## src/rtl/mem_arbiter_if.sv

```systemverilog
// ============================================================================
// Module      : mem_arbiter_if
// Description : Requester and main-memory signal bundle for mem_arbiter.
// Revision    : 1.0 - initial release
// ============================================================================
`default_nettype none

interface mem_arbiter_if;
    // Requester side
    logic        i_req;
    logic [15:0] i_addr;
    logic        d_req;
    logic        d_wr;
    logic [15:0] d_addr;
    logic [15:0] d_wdata;
    logic        i_grant;
    logic        d_grant;
    logic [15:0] fill_data;
    logic        i_fill_valid;
    logic        d_fill_valid;
    logic [2:0]  fill_word_idx;
    logic        i_done;
    logic        d_done;

    // Main-memory side
    logic [15:0] mem_data_out;
    logic        mem_data_valid;
    logic [15:0] mem_addr;
    logic        mem_enable;
    logic        mem_wr;
    logic [15:0] mem_data_in;

    // The arbiter
    modport slave (
        input  i_req, i_addr, d_req, d_wr, d_addr, d_wdata,
        input  mem_data_out, mem_data_valid,
        output i_grant, d_grant, fill_data, i_fill_valid, d_fill_valid,
        output fill_word_idx, i_done, d_done,
        output mem_addr, mem_enable, mem_wr, mem_data_in
    );

    // Caches plus main memory
    modport master (
        output i_req, i_addr, d_req, d_wr, d_addr, d_wdata,
        output mem_data_out, mem_data_valid,
        input  i_grant, d_grant, fill_data, i_fill_valid, d_fill_valid,
        input  fill_word_idx, i_done, d_done,
        input  mem_addr, mem_enable, mem_wr, mem_data_in
    );
endinterface

`default_nettype wire

```

## src/rtl/mem_arbiter.sv

```systemverilog
// ============================================================================
// Module      : mem_arbiter
// Description : Grants main memory to the I- or D-cache; sequences block
//               fills and single-word writes.
// Revision    : 1.0 - initial release
// ============================================================================
`default_nettype none

module mem_arbiter #(
    parameter int BLOCK_WORDS = 8
) (
    input  logic          clk,
    input  logic          rst,
    mem_arbiter_if.slave  bus
);

    localparam int c_N  = $clog2(BLOCK_WORDS);
    localparam int c_CW = c_N + 1;

    localparam logic [c_CW-1:0] c_FULL = c_CW'(BLOCK_WORDS);
    localparam logic [c_CW-1:0] c_LAST = c_CW'(BLOCK_WORDS - 1);
    localparam logic [c_CW-1:0] c_ONE  = c_CW'(1);

    localparam logic [1:0] S_IDLE    = 2'd0;
    localparam logic [1:0] S_I_FILL  = 2'd1;
    localparam logic [1:0] S_D_FILL  = 2'd2;
    localparam logic [1:0] S_D_WRITE = 2'd3;

    logic [1:0]      r_state;
    logic [c_CW-1:0] r_issue_cnt;
    logic [c_CW-1:0] r_ret_cnt;
    logic [15:0]     r_addr;
    logic [15:0]     r_wdata;

    logic            w_in_fill;
    logic            w_issue;
    logic            w_ret;
    logic            w_last;
    logic [15:0]     w_fill_addr;
    logic [2:0]      w_idx;

    assign w_in_fill   = (r_state == S_I_FILL) || (r_state == S_D_FILL);
    assign w_issue     = w_in_fill && (r_issue_cnt < c_FULL);
    assign w_ret       = w_in_fill && bus.mem_data_valid;
    assign w_last      = w_ret && (r_ret_cnt == c_LAST);
    // Word address within the block, scaled by two for the 16-bit word size
    assign w_fill_addr = {r_addr[15:c_N+1], r_issue_cnt[c_N-1:0], 1'b0};

    always_comb begin
        w_idx             = '0;
        w_idx[c_N-1:0]    = r_ret_cnt[c_N-1:0];
    end

    always_ff @(posedge clk) begin
        if (rst) begin
            r_state     <= S_IDLE;
            r_issue_cnt <= '0;
            r_ret_cnt   <= '0;
            r_addr      <= '0;
            r_wdata     <= '0;
        end else begin
            case (r_state)
                S_IDLE: begin
                    r_issue_cnt <= '0;
                    r_ret_cnt   <= '0;
                    // The D side always wins: its miss is for an older instruction
                    if (bus.d_req && bus.d_wr) begin
                        r_state <= S_D_WRITE;
                        r_addr  <= bus.d_addr;
                        r_wdata <= bus.d_wdata;
                    end else if (bus.d_req) begin
                        r_state <= S_D_FILL;
                        r_addr  <= bus.d_addr;
                    end else if (bus.i_req) begin
                        r_state <= S_I_FILL;
                        r_addr  <= bus.i_addr;
                    end
                end
                S_I_FILL, S_D_FILL: begin
                    if (w_issue) begin
                        r_issue_cnt <= r_issue_cnt + c_ONE;
                    end
                    if (w_ret) begin
                        r_ret_cnt <= r_ret_cnt + c_ONE;
                    end
                    if (w_last) begin
                        r_state     <= S_IDLE;
                        r_issue_cnt <= '0;
                        r_ret_cnt   <= '0;
                    end
                end
                S_D_WRITE: begin
                    r_state <= S_IDLE;
                end
                default: begin
                    r_state <= S_IDLE;
                end
            endcase
        end
    end

    assign bus.fill_data = bus.mem_data_out;

    always_comb begin
        bus.mem_addr      = '0;
        bus.mem_enable    = 1'b0;
        bus.mem_wr        = 1'b0;
        bus.mem_data_in   = '0;
        bus.i_grant       = 1'b0;
        bus.d_grant       = 1'b0;
        bus.i_fill_valid  = 1'b0;
        bus.d_fill_valid  = 1'b0;
        bus.fill_word_idx = '0;
        bus.i_done        = 1'b0;
        bus.d_done        = 1'b0;

        if (w_in_fill) begin
            bus.fill_word_idx = w_idx;
            if (w_issue) begin
                bus.mem_enable = 1'b1;
                bus.mem_addr   = w_fill_addr;
            end
        end

        case (r_state)
            S_I_FILL: begin
                bus.i_grant      = 1'b1;
                bus.i_fill_valid = bus.mem_data_valid;
                bus.i_done       = w_last;
            end
            S_D_FILL: begin
                bus.d_grant      = 1'b1;
                bus.d_fill_valid = bus.mem_data_valid;
                bus.d_done       = w_last;
            end
            S_D_WRITE: begin
                bus.d_grant     = 1'b1;
                bus.d_done      = 1'b1;
                bus.mem_enable  = 1'b1;
                bus.mem_wr      = 1'b1;
                bus.mem_addr    = r_addr;
                bus.mem_data_in = r_wdata;
            end
            default: begin
            end
        endcase
    end

endmodule

`default_nettype wire

```

## src/flat_wrapper.sv

```systemverilog
// flat-port wrapper written by rule: the top's interface ports become plain ports
module mem_arbiter_flat 
#(
    parameter int BLOCK_WORDS = 8
)
  (clk, rst, bus_i_req, bus_i_addr, bus_d_req, bus_d_wr, bus_d_addr, bus_d_wdata, bus_mem_data_out, bus_mem_data_valid, bus_i_grant, bus_d_grant, bus_fill_data, bus_i_fill_valid, bus_d_fill_valid, bus_fill_word_idx, bus_i_done, bus_d_done, bus_mem_addr, bus_mem_enable, bus_mem_wr, bus_mem_data_in);
  mem_arbiter_if bus_i ();
  input  logic clk;
  input  logic rst;
  input wire logic [$bits(bus_i.i_req)-1:0] bus_i_req;
  input wire logic [$bits(bus_i.i_addr)-1:0] bus_i_addr;
  input wire logic [$bits(bus_i.d_req)-1:0] bus_d_req;
  input wire logic [$bits(bus_i.d_wr)-1:0] bus_d_wr;
  input wire logic [$bits(bus_i.d_addr)-1:0] bus_d_addr;
  input wire logic [$bits(bus_i.d_wdata)-1:0] bus_d_wdata;
  input wire logic [$bits(bus_i.mem_data_out)-1:0] bus_mem_data_out;
  input wire logic [$bits(bus_i.mem_data_valid)-1:0] bus_mem_data_valid;
  output wire logic [$bits(bus_i.i_grant)-1:0] bus_i_grant;
  output wire logic [$bits(bus_i.d_grant)-1:0] bus_d_grant;
  output wire logic [$bits(bus_i.fill_data)-1:0] bus_fill_data;
  output wire logic [$bits(bus_i.i_fill_valid)-1:0] bus_i_fill_valid;
  output wire logic [$bits(bus_i.d_fill_valid)-1:0] bus_d_fill_valid;
  output wire logic [$bits(bus_i.fill_word_idx)-1:0] bus_fill_word_idx;
  output wire logic [$bits(bus_i.i_done)-1:0] bus_i_done;
  output wire logic [$bits(bus_i.d_done)-1:0] bus_d_done;
  output wire logic [$bits(bus_i.mem_addr)-1:0] bus_mem_addr;
  output wire logic [$bits(bus_i.mem_enable)-1:0] bus_mem_enable;
  output wire logic [$bits(bus_i.mem_wr)-1:0] bus_mem_wr;
  output wire logic [$bits(bus_i.mem_data_in)-1:0] bus_mem_data_in;
  assign bus_i.i_req = bus_i_req;
  assign bus_i.i_addr = bus_i_addr;
  assign bus_i.d_req = bus_d_req;
  assign bus_i.d_wr = bus_d_wr;
  assign bus_i.d_addr = bus_d_addr;
  assign bus_i.d_wdata = bus_d_wdata;
  assign bus_i.mem_data_out = bus_mem_data_out;
  assign bus_i.mem_data_valid = bus_mem_data_valid;
  assign bus_i_grant = bus_i.i_grant;
  assign bus_d_grant = bus_i.d_grant;
  assign bus_fill_data = bus_i.fill_data;
  assign bus_i_fill_valid = bus_i.i_fill_valid;
  assign bus_d_fill_valid = bus_i.d_fill_valid;
  assign bus_fill_word_idx = bus_i.fill_word_idx;
  assign bus_i_done = bus_i.i_done;
  assign bus_d_done = bus_i.d_done;
  assign bus_mem_addr = bus_i.mem_addr;
  assign bus_mem_enable = bus_i.mem_enable;
  assign bus_mem_wr = bus_i.mem_wr;
  assign bus_mem_data_in = bus_i.mem_data_in;
  mem_arbiter #(.BLOCK_WORDS(BLOCK_WORDS)) u_core (.clk(clk), .rst(rst), .bus(bus_i));
endmodule
```

## config.mk

```make
export PLATFORM = ihp-sg13g2
export DESIGN_NAME = mem_arbiter_flat
export DESIGN_NICKNAME = d
export VERILOG_FILES = /design/src/rtl/mem_arbiter_if.sv /design/src/rtl/mem_arbiter.sv /design/src/flat_wrapper.sv
export SDC_FILE = /design/constraint.sdc
export NUM_CORES = 1
export LEC_CHECK = 0
export ABC_AREA = 1
export BUFFER_PORTS_ARGS = -buffer_cell sg13g2_buf_2
export CAP_MARGIN = 20
export CORE_UTILIZATION = 50
export DETAILED_ROUTE_END_ITERATION = 8
export PLACE_DENSITY = 0.84
export SLEW_MARGIN = 15
export SYNTH_ARGS = -nofsm -noshare
export SYNTH_HDL_FRONTEND = slang
export SYNTH_SLANG_ARGS = --single-unit
```

## constraint.sdc

```tcl
create_clock -name clk -period 2.3 [get_ports clk]
set_clock_uncertainty 0.2 [all_clocks]
set_input_delay 0.23 -clock clk [delete_from_list [all_inputs] [get_ports clk]]
set_output_delay 0.23 -clock clk [all_outputs]
set_load 0.01 [all_outputs]
```

### Yosys cells after proc, flatten, opt, wreduce, memory -nomap -nowiden

Cells that the tools add are included.

* bits in registers: 42
* output and inout port bits: 59
* word-level logic and storage cells: 60

* add/sub/neg operators: 2
* order comparisons: 1
* eq/ne operators: 8
* multiplexer cells: 29
* reductions and logical operators: 15

Operators with widths (number)
* $mux 16: 7
* $mux 4: 4
* $pmux 4 s2: 2
* $reduce_and 2->1: 5
* $mux 1: 9
* $add 4x1->4 const B: 2
* $mux 2: 4
* $ne 3x1->1 const B: 2
* $pmux 2 s3: 1
* $eq 2x2->1 const B: 2
* $eq 4x3->1 const B: 1
* $logic_and 1x1->1: 4
* $lt 4x4->1 const B: 1
* $ne 4x3->1 const B: 1
* $reduce_or 2->1: 2
* $mux 3: 1
* $reduce_bool 3->1: 1
* $eq 2x1->1 const B: 1
* $logic_not 2->1: 1
* $ne 2x1->1 const B: 1
* $pmux 1 s2: 1
* $reduce_bool 2->1: 1
* $logic_or 1x1->1: 1

### Logic depth before layout (Yosys ltp)

Gate-level depths: netlist (run 1).

* depth in word-level cells: 6
* gate-level depth with buffers: 8
* depth with buffers taken out: 8

### Worst setup path before layout (run 1)

No wires, ideal clock.

* path type: reg-to-output
* start: register u_core.r_state[1]
* end: output bus_mem_addr[10]
* arrival: 0.782 ns
* required time: 1.870 ns
* setup slack: 1.088 ns
* stages on the path, launching flop included: 9
* path buffers: 1
* cell sequence: dfrbpq_1 -> inv_1 -> nand2_2 -> nand2_2 -> inv_1 -> nor2_2 -> nor2_2 -> buf_8 -> nor2b_1

* word-level cells in the longest chain between the ends: 6

RTL lines
* from (decl): line mem_arbiter.sv:29 `logic [1:0] r_state;`
* from (signal assigned): line mem_arbiter.sv:56 `r_state <= S_IDLE;`
* from (signal assigned): line mem_arbiter.sv:68 `r_state <= S_D_WRITE;`
* from (signal assigned): line mem_arbiter.sv:72 `r_state <= S_D_FILL;`
* $eq 2x1->1 / $eq 2x2->1 (equally long branches): line mem_arbiter.sv:42 `assign w_in_fill = (r_state == S_I_FILL) || (r_state == S_D_FILL);`
* $logic_or 1x1->1: line mem_arbiter.sv:42
* $logic_and 1x1->1: line mem_arbiter.sv:43 `assign w_issue = w_in_fill && (r_issue_cnt < c_FULL);`
* $mux 16: line mem_arbiter.sv:119 `if (w_issue) begin`
* $mux 16: line mem_arbiter.sv:117 `if (w_in_fill) begin`
* $mux 16 *: line mem_arbiter.sv:125 `case (r_state)`
* to (decl): line flat_wrapper.sv:26 `output wire logic [$bits(bus_i.mem_addr)-1:0] bus_mem_addr;`

Mark *: on every way between the ends. The rest lies on a longest branch, timed or not.

### Worst setup path after layout (run 1)

* start: register u_core.r_state[1]
* end: output bus_mem_addr[11]

The elaborated chain is that of the path after synthesis.

==> flow_summary_export.csv, run 1 <==
group,metric,value,unit
sta,grt_setup_unrepaired,"false",
global_routing,metal3_usage,0.122,
die,tap-cell-count,0,
routing,post_drt_via_cell_ratio,5.02,
critical_path,crit_fanout,8,
layout,diodes,0,
routing,drc,0,
sta,relSlewSlack,0.914,
clock_tree,cts_tree,"done",
place,hpwl,7440,um
routing,dr_wl_metal4,187,um
global_routing,grt.busiest_layer,"Metal2",
routing,wl_metal2,5200,um
sta,drv_fanout,0,
synthesis,netlist_instances,307,
pwr,p_leak,0.194,uW
clock_tree,root_buffer,"buf_4",
sta,setup_viol_count_final,0,
routing,ant_nets,0,
clock_tree,max-clock-path-buffers,2,
routing,vias,2325,
sta,clock.fmax,0.568,GHz
layout,drive_gt1_frac,0.259,
global_routing,globalRouteTotalUtil,0.0807,
sta,slew_viol_final,0,
critical_path,worstPathRequired,1870,ps
sta,fin_setup_tns,0,ps
critical_path,cp-start-kind,"flip-flop",
die,initial_core_util,0.516,
die,io_pins,129,
critical_path,worst-setup-path-type,"flip-flop to output pin",
routing,wl,9350,um
global_routing,grt_max_degree,9,
global_routing,gr-total-overflow,0,
synthesis,ys_seq_elements,42,
clock_tree,clk_pin_slew_worst_paths,40,ps
routing,drtIter0Drc,167,
sta,tightest_slew,215,ps
sta,timing.final.crit_share,0.765,
die,die_w,128,um
die,rows,24,
critical_path,rrSetupSlack,840,ps
synthesis,synth.distinct_cells,23,
die,die-height,128,um
clock_tree,numCtsBuffers,9,
layout,final_cell_mix,"buf_2, a21oi_1, dfrbpq_1, tiehi, inv_1",
clock_tree,cts_sinks,42,
sta,hold_viol_final,0,
clock_tree,htreeDepth,3,
routing,wl_per_cell,20.2,um
place,io_buffers,96,
routing,dr_wl_metal3,3970,um
pwr,vdd_ir_drop_max,6.32,mV
layout,layout_commonest_cell,"buf_2",
global_routing,metal4_usage,0,
critical_path,crit_path_max_incr_delay,260,ps
clock_tree,clock_latency,230,ps
place,routabilityCongestion,0.578,
sta,period_needed,1760,ps
global_routing,grt_pass1_vias,2380,
global_routing,antenna_found_initial,0,
global_routing,use_metal2,0.212,
die,core_area,8360,um2
synthesis,ys_seq_area_frac,0.477,
synthesis,synth_warnings,1,
routing,dr.pass1.iters,4,
die,dieArea,16300,um2
job,max_cap_violations,0,
layout,syn_to_final_growth,32.5,%
layout,fin_nets,529,
layout,fill_cells,447,
critical_path,slowest_stage,"dfrbpq_1",
pwr,finalPower,1760,uW
synthesis,syn_avg_cell_area,14.0,um2
synthesis,syn_area,4310,um2
outcome,status,"finished, final reports clean",
hold_path,hold_class,"primary input to flip-flop",
pwr,p_per_area,307,nW/um2
critical_path,cp.arrival,1330,ps
global_routing,grt_pass1_wl,14400,um
critical_path,critPathCaptureType,"output pin",
critical_path,cp_cell_sequence,"inv_1 -> nand2_2 -> nand2_2 -> inv_1 -> nor2_2 -> nor2_2 -> buf_1 -> nor2b_1 -> buf_2",
==> cells by family after synthesis <==
group,after synthesis,synth area share
buffers and inverters,72,0.125
other,1,0.00168
AND/OR/NAND/NOR,96,0.189
AO/OA/AOI/OAI,94,0.200
XOR/XNOR,2,0.00673
flip-flops,42,0.477
==> power breakdown <==
part           switching (uW)  internal (uW)
clock network             169            151
logic                     178            139
registers                26.6           1090
total                     374           1380
==> worst max-delay path, delay by kind of cell, from the launching register on <==
family                 cells  cell delay (ps)
buffers and inverters      4              450
AND/OR/NAND/NOR            5              400
flip-flops                 1              260
==> metal layers <==
layer / up-vias / part of all wire
Metal5: - / 0
Metal1: 1265 / -
Metal4: 0 / 0.020
Metal2: 1012 / 0.56
Metal3: 48 / 0.42
==> worst paths after layout <==
kind / startpoint / cells after the start / endpoint
worst min-delay path: bus_d_wdata[14] / 3 / u_core.r_wdata[14]
worst min register to register: u_core.r_wdata[2] / 2 / u_core.r_wdata[2]
worst max-delay path: u_core.r_state[1] / 9 / bus_mem_addr[11]
worst max register to register: u_core.r_ret_cnt[1] / 8 / u_core.r_state[1]
==> through the flow <==
step / worst slack (ps) / cells / hold slack, ps / instance area, um2 / utilization
floorplan: 1090 / 348 / 68.6 / 4610 / -
global placement: 827 / 435 / 78.5 / 5340 / 0.638
detailed placement: 762 / 435 / 85.1 / 5340 / 0.638
CTS: 533 / 457 / 0.905 / 5610 / 0.671
global route: 382 / 463 / 2.90 / 5710 / 0.683
finish: 540 / 463 / 8.11 / 5710 / 0.683
==> cell usage after synthesis <==
cell	n	area (um2)
inv_2	3	21.8
nor2_1	29	210
xnor2_1	2	29.0
nor3_1	1	9.07
a21o_1	1	12.7
dfrbpq_1	42	2060
a21oi_1	53	481
nor2b_1	30	272
nand2b_1	1	9.07
tiehi	1	7.26
buf_1	24	174
buf_4	3	43.5
nor2_2	4	43.5
buf_8	3	70.8
buf_2	4	36.3
nand3_1	9	81.6
a22oi_1	1	10.8
nor2b_2	1	12.7
nand2_2	7	76.2
o21ai_1	38	345
a221oi_1	1	14.5
inv_1	35	191
nand2_1	14	102
==> what timing repair did <==
action | 4_1_cts | 5_1_grt
resized for setup | 0 | 0
setup buffers | 0 | 0
hold endpoints to repair | 7 | 6
hold buffers | 7 | 6
endpoints found under the setup margin | 0 | 0
==> layout make-up <==
cell class | instances | area, um2 | area share
Clock buffer | 9 | 131 | 0.0229
Inverter | 38 | 212 | 0.0372
Clock inverter | 6 | 32.7 | 0.00572
Multi-Input combinational cell | 192 | 1710 | 0.299
Sequential cell | 42 | 2060 | 0.360
Timing Repair Buffer | 134 | 1260 | 0.221
Tie cell | 42 | 305 | 0.0534
==> sequential cells by signal (all words and copies together) (netlist names) <==
| signal | flops |
|---|---|
| u_core.r_wdata | 16 |
| u_core.r_addr | 16 |
| u_core.r_issue_cnt | 4 |
| u_core.r_ret_cnt | 4 |
| u_core.r_state | 2 |
(Power assumes the default switching activity.)
==> run 2: changes to the inputs <==
- CORE_UTILIZATION: 50 -> 48
- PLACE_DENSITY: 0.84 -> 0.81
- clock period: 2.3 -> 1.63 ns (I/O delays scaled with it)
==> flow_summary_export.csv, run 2 (synthesized netlist as in run 1, its figures left out) <==
group,metric,value,unit
die,rows,24,
critical_path,slowest_stage,"dfrbpq_2",
critical_path,timing.rr.end,"u_core.r_state[1]",
die,tap-cell-count,0,
routing,post_drt_via_cell_ratio,5.03,
sta,tightest_slew,229,ps
critical_path,worst-setup-path-type,"flip-flop to output pin",
critical_path,rrSetupSlack,190,ps
place,hpwl,7530,um
pwr,vdd_ir_drop_max,3.01,mV
layout,fill_cells,389,
sta,fin_setup_tns,0,ps
routing,ant_nets,0,
layout,syn_to_final_growth,47.8,%
place,io_buffers,96,
die,die_w,130,um
sta,slew_viol_final,0,
global_routing,grt_pass1_wl,16400,um
sta,relSlewSlack,0.909,
global_routing,antenna_found_initial,0,
die,die-height,130,um
critical_path,crit_fanout,8,
routing,wl,10400,um
critical_path,crit_path_max_incr_delay,230,ps
sta,timing.final.crit_share,0.916,
critical_path,rr_startpoint,"u_core.r_ret_cnt[0]",
critical_path,worstPathRequired,1270,ps
global_routing,gr-total-overflow,0,
place,placed_area,5380,um2
layout,seqCellArea,2060,um2
layout,layout_commonest_cell,"buf_2",
layout,stdcell_area,6370,um2
critical_path,r2r_cells,8,
clock_tree,cts_sinks,42,
sta,period_needed,1490,ps
critical_path,path_delay_family,"simple AND/OR/NAND/NOR gates",
layout,reg.largest.list,"u_core.r_addr x16, u_core.r_wdata x16",
critical_path,cp_cell_sequence,"inv_1 -> nand2_2 -> nand2_2 -> inv_2 -> nor2_2 -> nor2_2 -> buf_8 -> nor2b_1 -> buf_2",
sta,drv_fanout,0,
critical_path,cp.arrival,1130,ps
critical_path,critPathLaunch,"u_core.r_state[1]",
routing,drtIter0Drc,165,
sta,setup_viol_count_final,0,
routing,vias,2547,
layout,multi_input_area,1710,um2
die,io_pins,129,
layout,drive_gt1_frac,0.247,
layout,final_cell_mix,"buf_2, a21oi_1, dlygate4sd3_1",
place,routabilityCongestion,0.565,
die,dieArea,16800,um2
outcome,status,"finished, final reports clean",
clock_tree,clk_pin_slew_worst_paths,50,ps
critical_path,cp-start-kind,"flip-flop",
hold_path,hold_class,"primary input to flip-flop",
layout,fin_nets,572,
sta,grt_setup_unrepaired,"false",
clock_tree,htreeDepth,3,
clock_tree,cts_tree,"done",
global_routing,grt_max_degree,9,
clock_tree,numCtsBuffers,9,
clock_tree,root_buffer,"buf_4",
job,max_cap_violations,0,
pwr,p_per_area,404,nW/um2
sta,clock.fmax,0.670,GHz
critical_path,critPathCaptureType,"output pin",
pwr,p_leak,0.183,uW
clock_tree,clock_latency,230,ps
critical_path,crit_path_end,"bus_mem_addr[12]",
layout,diodes,0,
critical_path,timing.critical_path.buf_inv,4,
global_routing,grt_pass1_vias,2589,
sta,hold_viol_final,0,
critical_path,cp_num_cells,9,
die,initial_core_util,0.505,
routing,dr.pass1.iters,4,
routing,wl_per_cell,20.6,um
global_routing,globalRouteTotalUtil,0.0852,
clock_tree,max-clock-path-buffers,2,
die,core_area,8530,um2
routing,drc,0,
run 2: cell count changes in the layout (fill, tap and decap cells not counted), sizes merged:
cell | before | now
buf | 130 | 139
dlygate4sd3 | 13 | 47
run 2: routing by layer:
metal   global-route usage  up-vias  wire length [um]
Metal5                   0        -                 0
Metal4             0.00743        0               495
Metal3               0.120       68              4110
Metal2               0.229     1123              5820
Metal1                   -     1356                 -
run 2: repair_timing:
action,CTS,global route
setup buffers,0,5
endpoints found under the setup margin,0,11
resized for setup,0,5
hold buffers,47,0
endpoints found under the hold margin,35,0
run 2: where the power goes:
group / total [uW] / switching, uW / internal (uW)
Clock: 447 / 233 / 214
Combinational: 545 / 271 / 273
Sequential: 1580 / 40.0 / 1540
run 2: how the worst min path moves through the flow:
stage / cells past startpoint / from / endpoint / slack, ps
after global routing: 4 / bus_mem_data_valid / u_core.r_ret_cnt[0] / 10
after floorplan: 1 / rst / u_core.r_state[1] / 20
final: 4 / bus_i_addr[6] / u_core.r_addr[6] / 10
after global placement: 2 / u_core.r_wdata[1] / u_core.r_wdata[1] / 80
after detailed placement: 2 / u_core.r_wdata[4] / u_core.r_wdata[4] / 80
after CTS: 4 / bus_mem_data_valid / u_core.r_ret_cnt[0] / 2
run 2: area by class of cell:
type                       count  share of cell area
sequential                    42               0.324
multi-input combinational    192               0.268
tie                           42              0.0478
timing repair buffer         177               0.301
inverter                      38              0.0336
clock buffer                   9              0.0205
clock inverter                 6             0.00513
run 2: worst reg2reg max path: stages (launching register included):
cell and delay, ps:
dfrbpq_1 200, nand2_2 60, nor2b_2 100, nand3_1 150
nand2_2 90, inv_2 50, nand2_2 40, a21oi_1 60
dlygate4sd3_1 380
run 2: metrics by stage:
step | setup WS [ps] | util | power, uW | cells | hold slack, ps
2_1_floorplan | 485 | - | 1900 | 348 | 15.7
6_report | 136 | 0.746 | 2570 | 506 | 9.89
3_3_place_gp | 330 | 0.631 | 2010 | 439 | 78.5
5_1_grt | 21.1 | 0.746 | 2700 | 506 | 9.61
3_5_place_dp | 266 | 0.631 | 2030 | 439 | 83.0
4_1_cts | 9.39 | 0.740 | 2550 | 501 | 1.75
==> run 3: changes to the inputs <==
- clock period: 1.63 -> 1.6 ns (I/O delays scaled with it)
==> flow_summary_export.csv, run 3 (synthesized netlist as in run 1, its figures left out) <==
group,metric,value,unit
routing,post_drt_via_cell_ratio,5.08,
place,place_inst,437,
routing,ant_nets,0,
critical_path,rr_startpoint,"u_core.r_ret_cnt[1]",
place,hpwl,7580,um
critical_path,slowest_stage,"dfrbpq_2",
sta,setup_viol_count_final,0,
die,die_w,130,um
sta,timing.final.crit_share,0.929,
clock_tree,clk_pin_slew_worst_paths,40,ps
pwr,vdd_ir_drop_max,3.71,mV
sta,hold_slack,14.4,ps
place,routabilityCongestion,0.562,
clock_tree,root_buffer,"buf_4",
critical_path,r2r_cells,8,
routing,wl,10600,um
hold_path,hold_class,"primary input to flip-flop",
job,max_cap_violations,0,
die,tap-cell-count,0,
layout,drive_gt1_frac,0.255,
pwr,p_leak,0.183,uW
critical_path,cp-start-kind,"flip-flop",
layout,seqCellArea,2060,um2
die,die-height,130,um
die,io_pins,129,
sta,tightest_slew,265,ps
hold_path,hp-start,"bus_i_addr[2]",
critical_path,path_delay_family,"buffers and inverters",
global_routing,antenna_found_initial,0,
routing,vias,2548,
sta,grt_setup_unrepaired,"false",
place,pre_cts_ws,186,ps
outcome,status,"finished, final reports clean",
global_routing,grt_max_degree,9,
critical_path,crit_fanout,7,
critical_path,worstPathRequired,1240,ps
routing,drtIter0Drc,162,
die,rows,24,
sta,slew_viol_final,0,
global_routing,grt_pass1_wl,16500,um
layout,fin_nets,568,
routing,dr.pass1.iters,5,
critical_path,crit_path_max_incr_delay,230,ps
layout,syn_to_final_growth,47.2,%
sta,relSlewSlack,0.894,
place,io_buffers,96,
sta,drv_fanout,0,
hold_path,hold_depth,4,
sta,setup_ws,114,ps
global_routing,globalRouteTotalUtil,0.0868,
sta,period_needed,1490,ps
critical_path,critPathCaptureType,"output pin",
layout,final_cell_mix,"buf_2, a21oi_1, dlygate4sd3_1",
global_routing,grt_pass1_vias,2584,
global_routing,gr-total-overflow,0,
routing,wl_per_cell,21.1,um
clock_tree,clock_latency,230,ps
layout,diodes,0,
layout,multi_input_area,1710,um2
clock_tree,htreeDepth,3,
sta,fin_setup_tns,0,ps
critical_path,rrSetupSlack,150,ps
hold_path,hold_end,"u_core.r_addr[2]",
critical_path,timing.rr.end,"u_core.r_state[1]",
sta,clock.fmax,0.673,GHz
layout,layout_commonest_cell,"buf_2",
pwr,p_per_area,413,nW/um2
layout,fill_cells,398,
clock_tree,cts_sinks,42,
critical_path,worst-setup-path-type,"flip-flop to output pin",
layout,final_cells,502,
die,dieArea,16800,um2
clock_tree,max-clock-path-buffers,2,
clock_tree,numCtsBuffers,9,
routing,drc,0,
die,initial_core_util,0.505,
critical_path,cp.arrival,1130,ps
die,core_area,8530,um2
critical_path,cp_cell_sequence,"inv_1 -> nand2_2 -> nand2_2 -> inv_2 -> nor2_2 -> nor2_2 -> buf_4 -> nor2b_1 -> buf_2",
clock_tree,cts_tree,"done",
layout,reg.largest.list,"u_core.r_addr x16, u_core.r_wdata x16",
sta,hold_viol_final,0,
critical_path,timing.critical_path.buf_inv,4,
## run 3: cell count changes in the layout (fill, tap and decap cells not counted), sizes merged
| cell | previous run | this run |
|---|---|---|
| dlygate4sd3 | 47 | 49 |
| buf | 139 | 133 |
## run 3: layout make-up
cell class,instances,share of cell area
repair buffers,173,0.298
clock buffers,9,0.0206
flip-flops and latches,42,0.325
clock inverters,6,0.00515
inverters,38,0.0337
multi-input cells,192,0.269
tie cells,42,0.0480
## run 3: tightest hold or removal path: cells and delay by family
family | cells | cell delay, ps
AND/OR/NAND/NOR | 1 | 70
AO/OA/AOI/OAI | 2 | 130
buffers and inverters | 1 | 60
## run 3: repair_timing
action | in CTS | in global routing
pin swaps | 1 | 0
hold buffers | 49 | 0
setup buffers | 1 | 0
endpoints found under the setup margin | 7 | 22
hold endpoints to repair | 35 | 0
resized for setup | 1 | 5
## run 3: per-layer routing
| layer | vias to the layer above | GRT usage | part of all wire | wire length, um |
|---|---|---|---|---|
| Metal3 | 77 | 0.119 | 0.39 | 4110 |
| Metal1 | 1349 | - | - | - |
| Metal2 | 1122 | 0.239 | 0.56 | 5970 |
| Metal5 | - | 0 | 0 | 0 |
| Metal4 | 0 | 0.00551 | 0.048 | 506 |
## run 3: where the power goes
part	switching, uW	internal [uW]
logic	278	269
registers	39.7	1570
clock network	244	218
## run 3: worst max-delay path by stage
| stage | start | to | slack [ps] | cells past startpoint |
|---|---|---|---|---|
| 6_report | u_core.r_state[1] | bus_mem_addr[11] | 110 | 9 |
| 3_5_place_dp | u_core.r_state[1] | bus_mem_addr[10] | 190 | 9 |
| 2_1_floorplan | u_core.r_state[1] | bus_mem_addr[10] | 460 | 8 |
| 5_1_grt | u_core.r_state[1] | bus_mem_enable | 8 | 9 |
| 4_1_cts | u_core.r_state[1] | bus_mem_addr[10] | 20 | 9 |
| 3_3_place_gp | u_core.r_state[1] | bus_mem_addr[10] | 250 | 9 |
## run 3: per-stage QoR
step,total power [uW],cell area (um2),util
2_1_floorplan,1940,4610,-
3_3_place_gp,2050,5360,0.628
3_5_place_dp,2060,5360,0.628
4_1_cts,2620,6330,0.742
5_1_grt,2740,6350,0.744
6_report,2620,6350,0.744
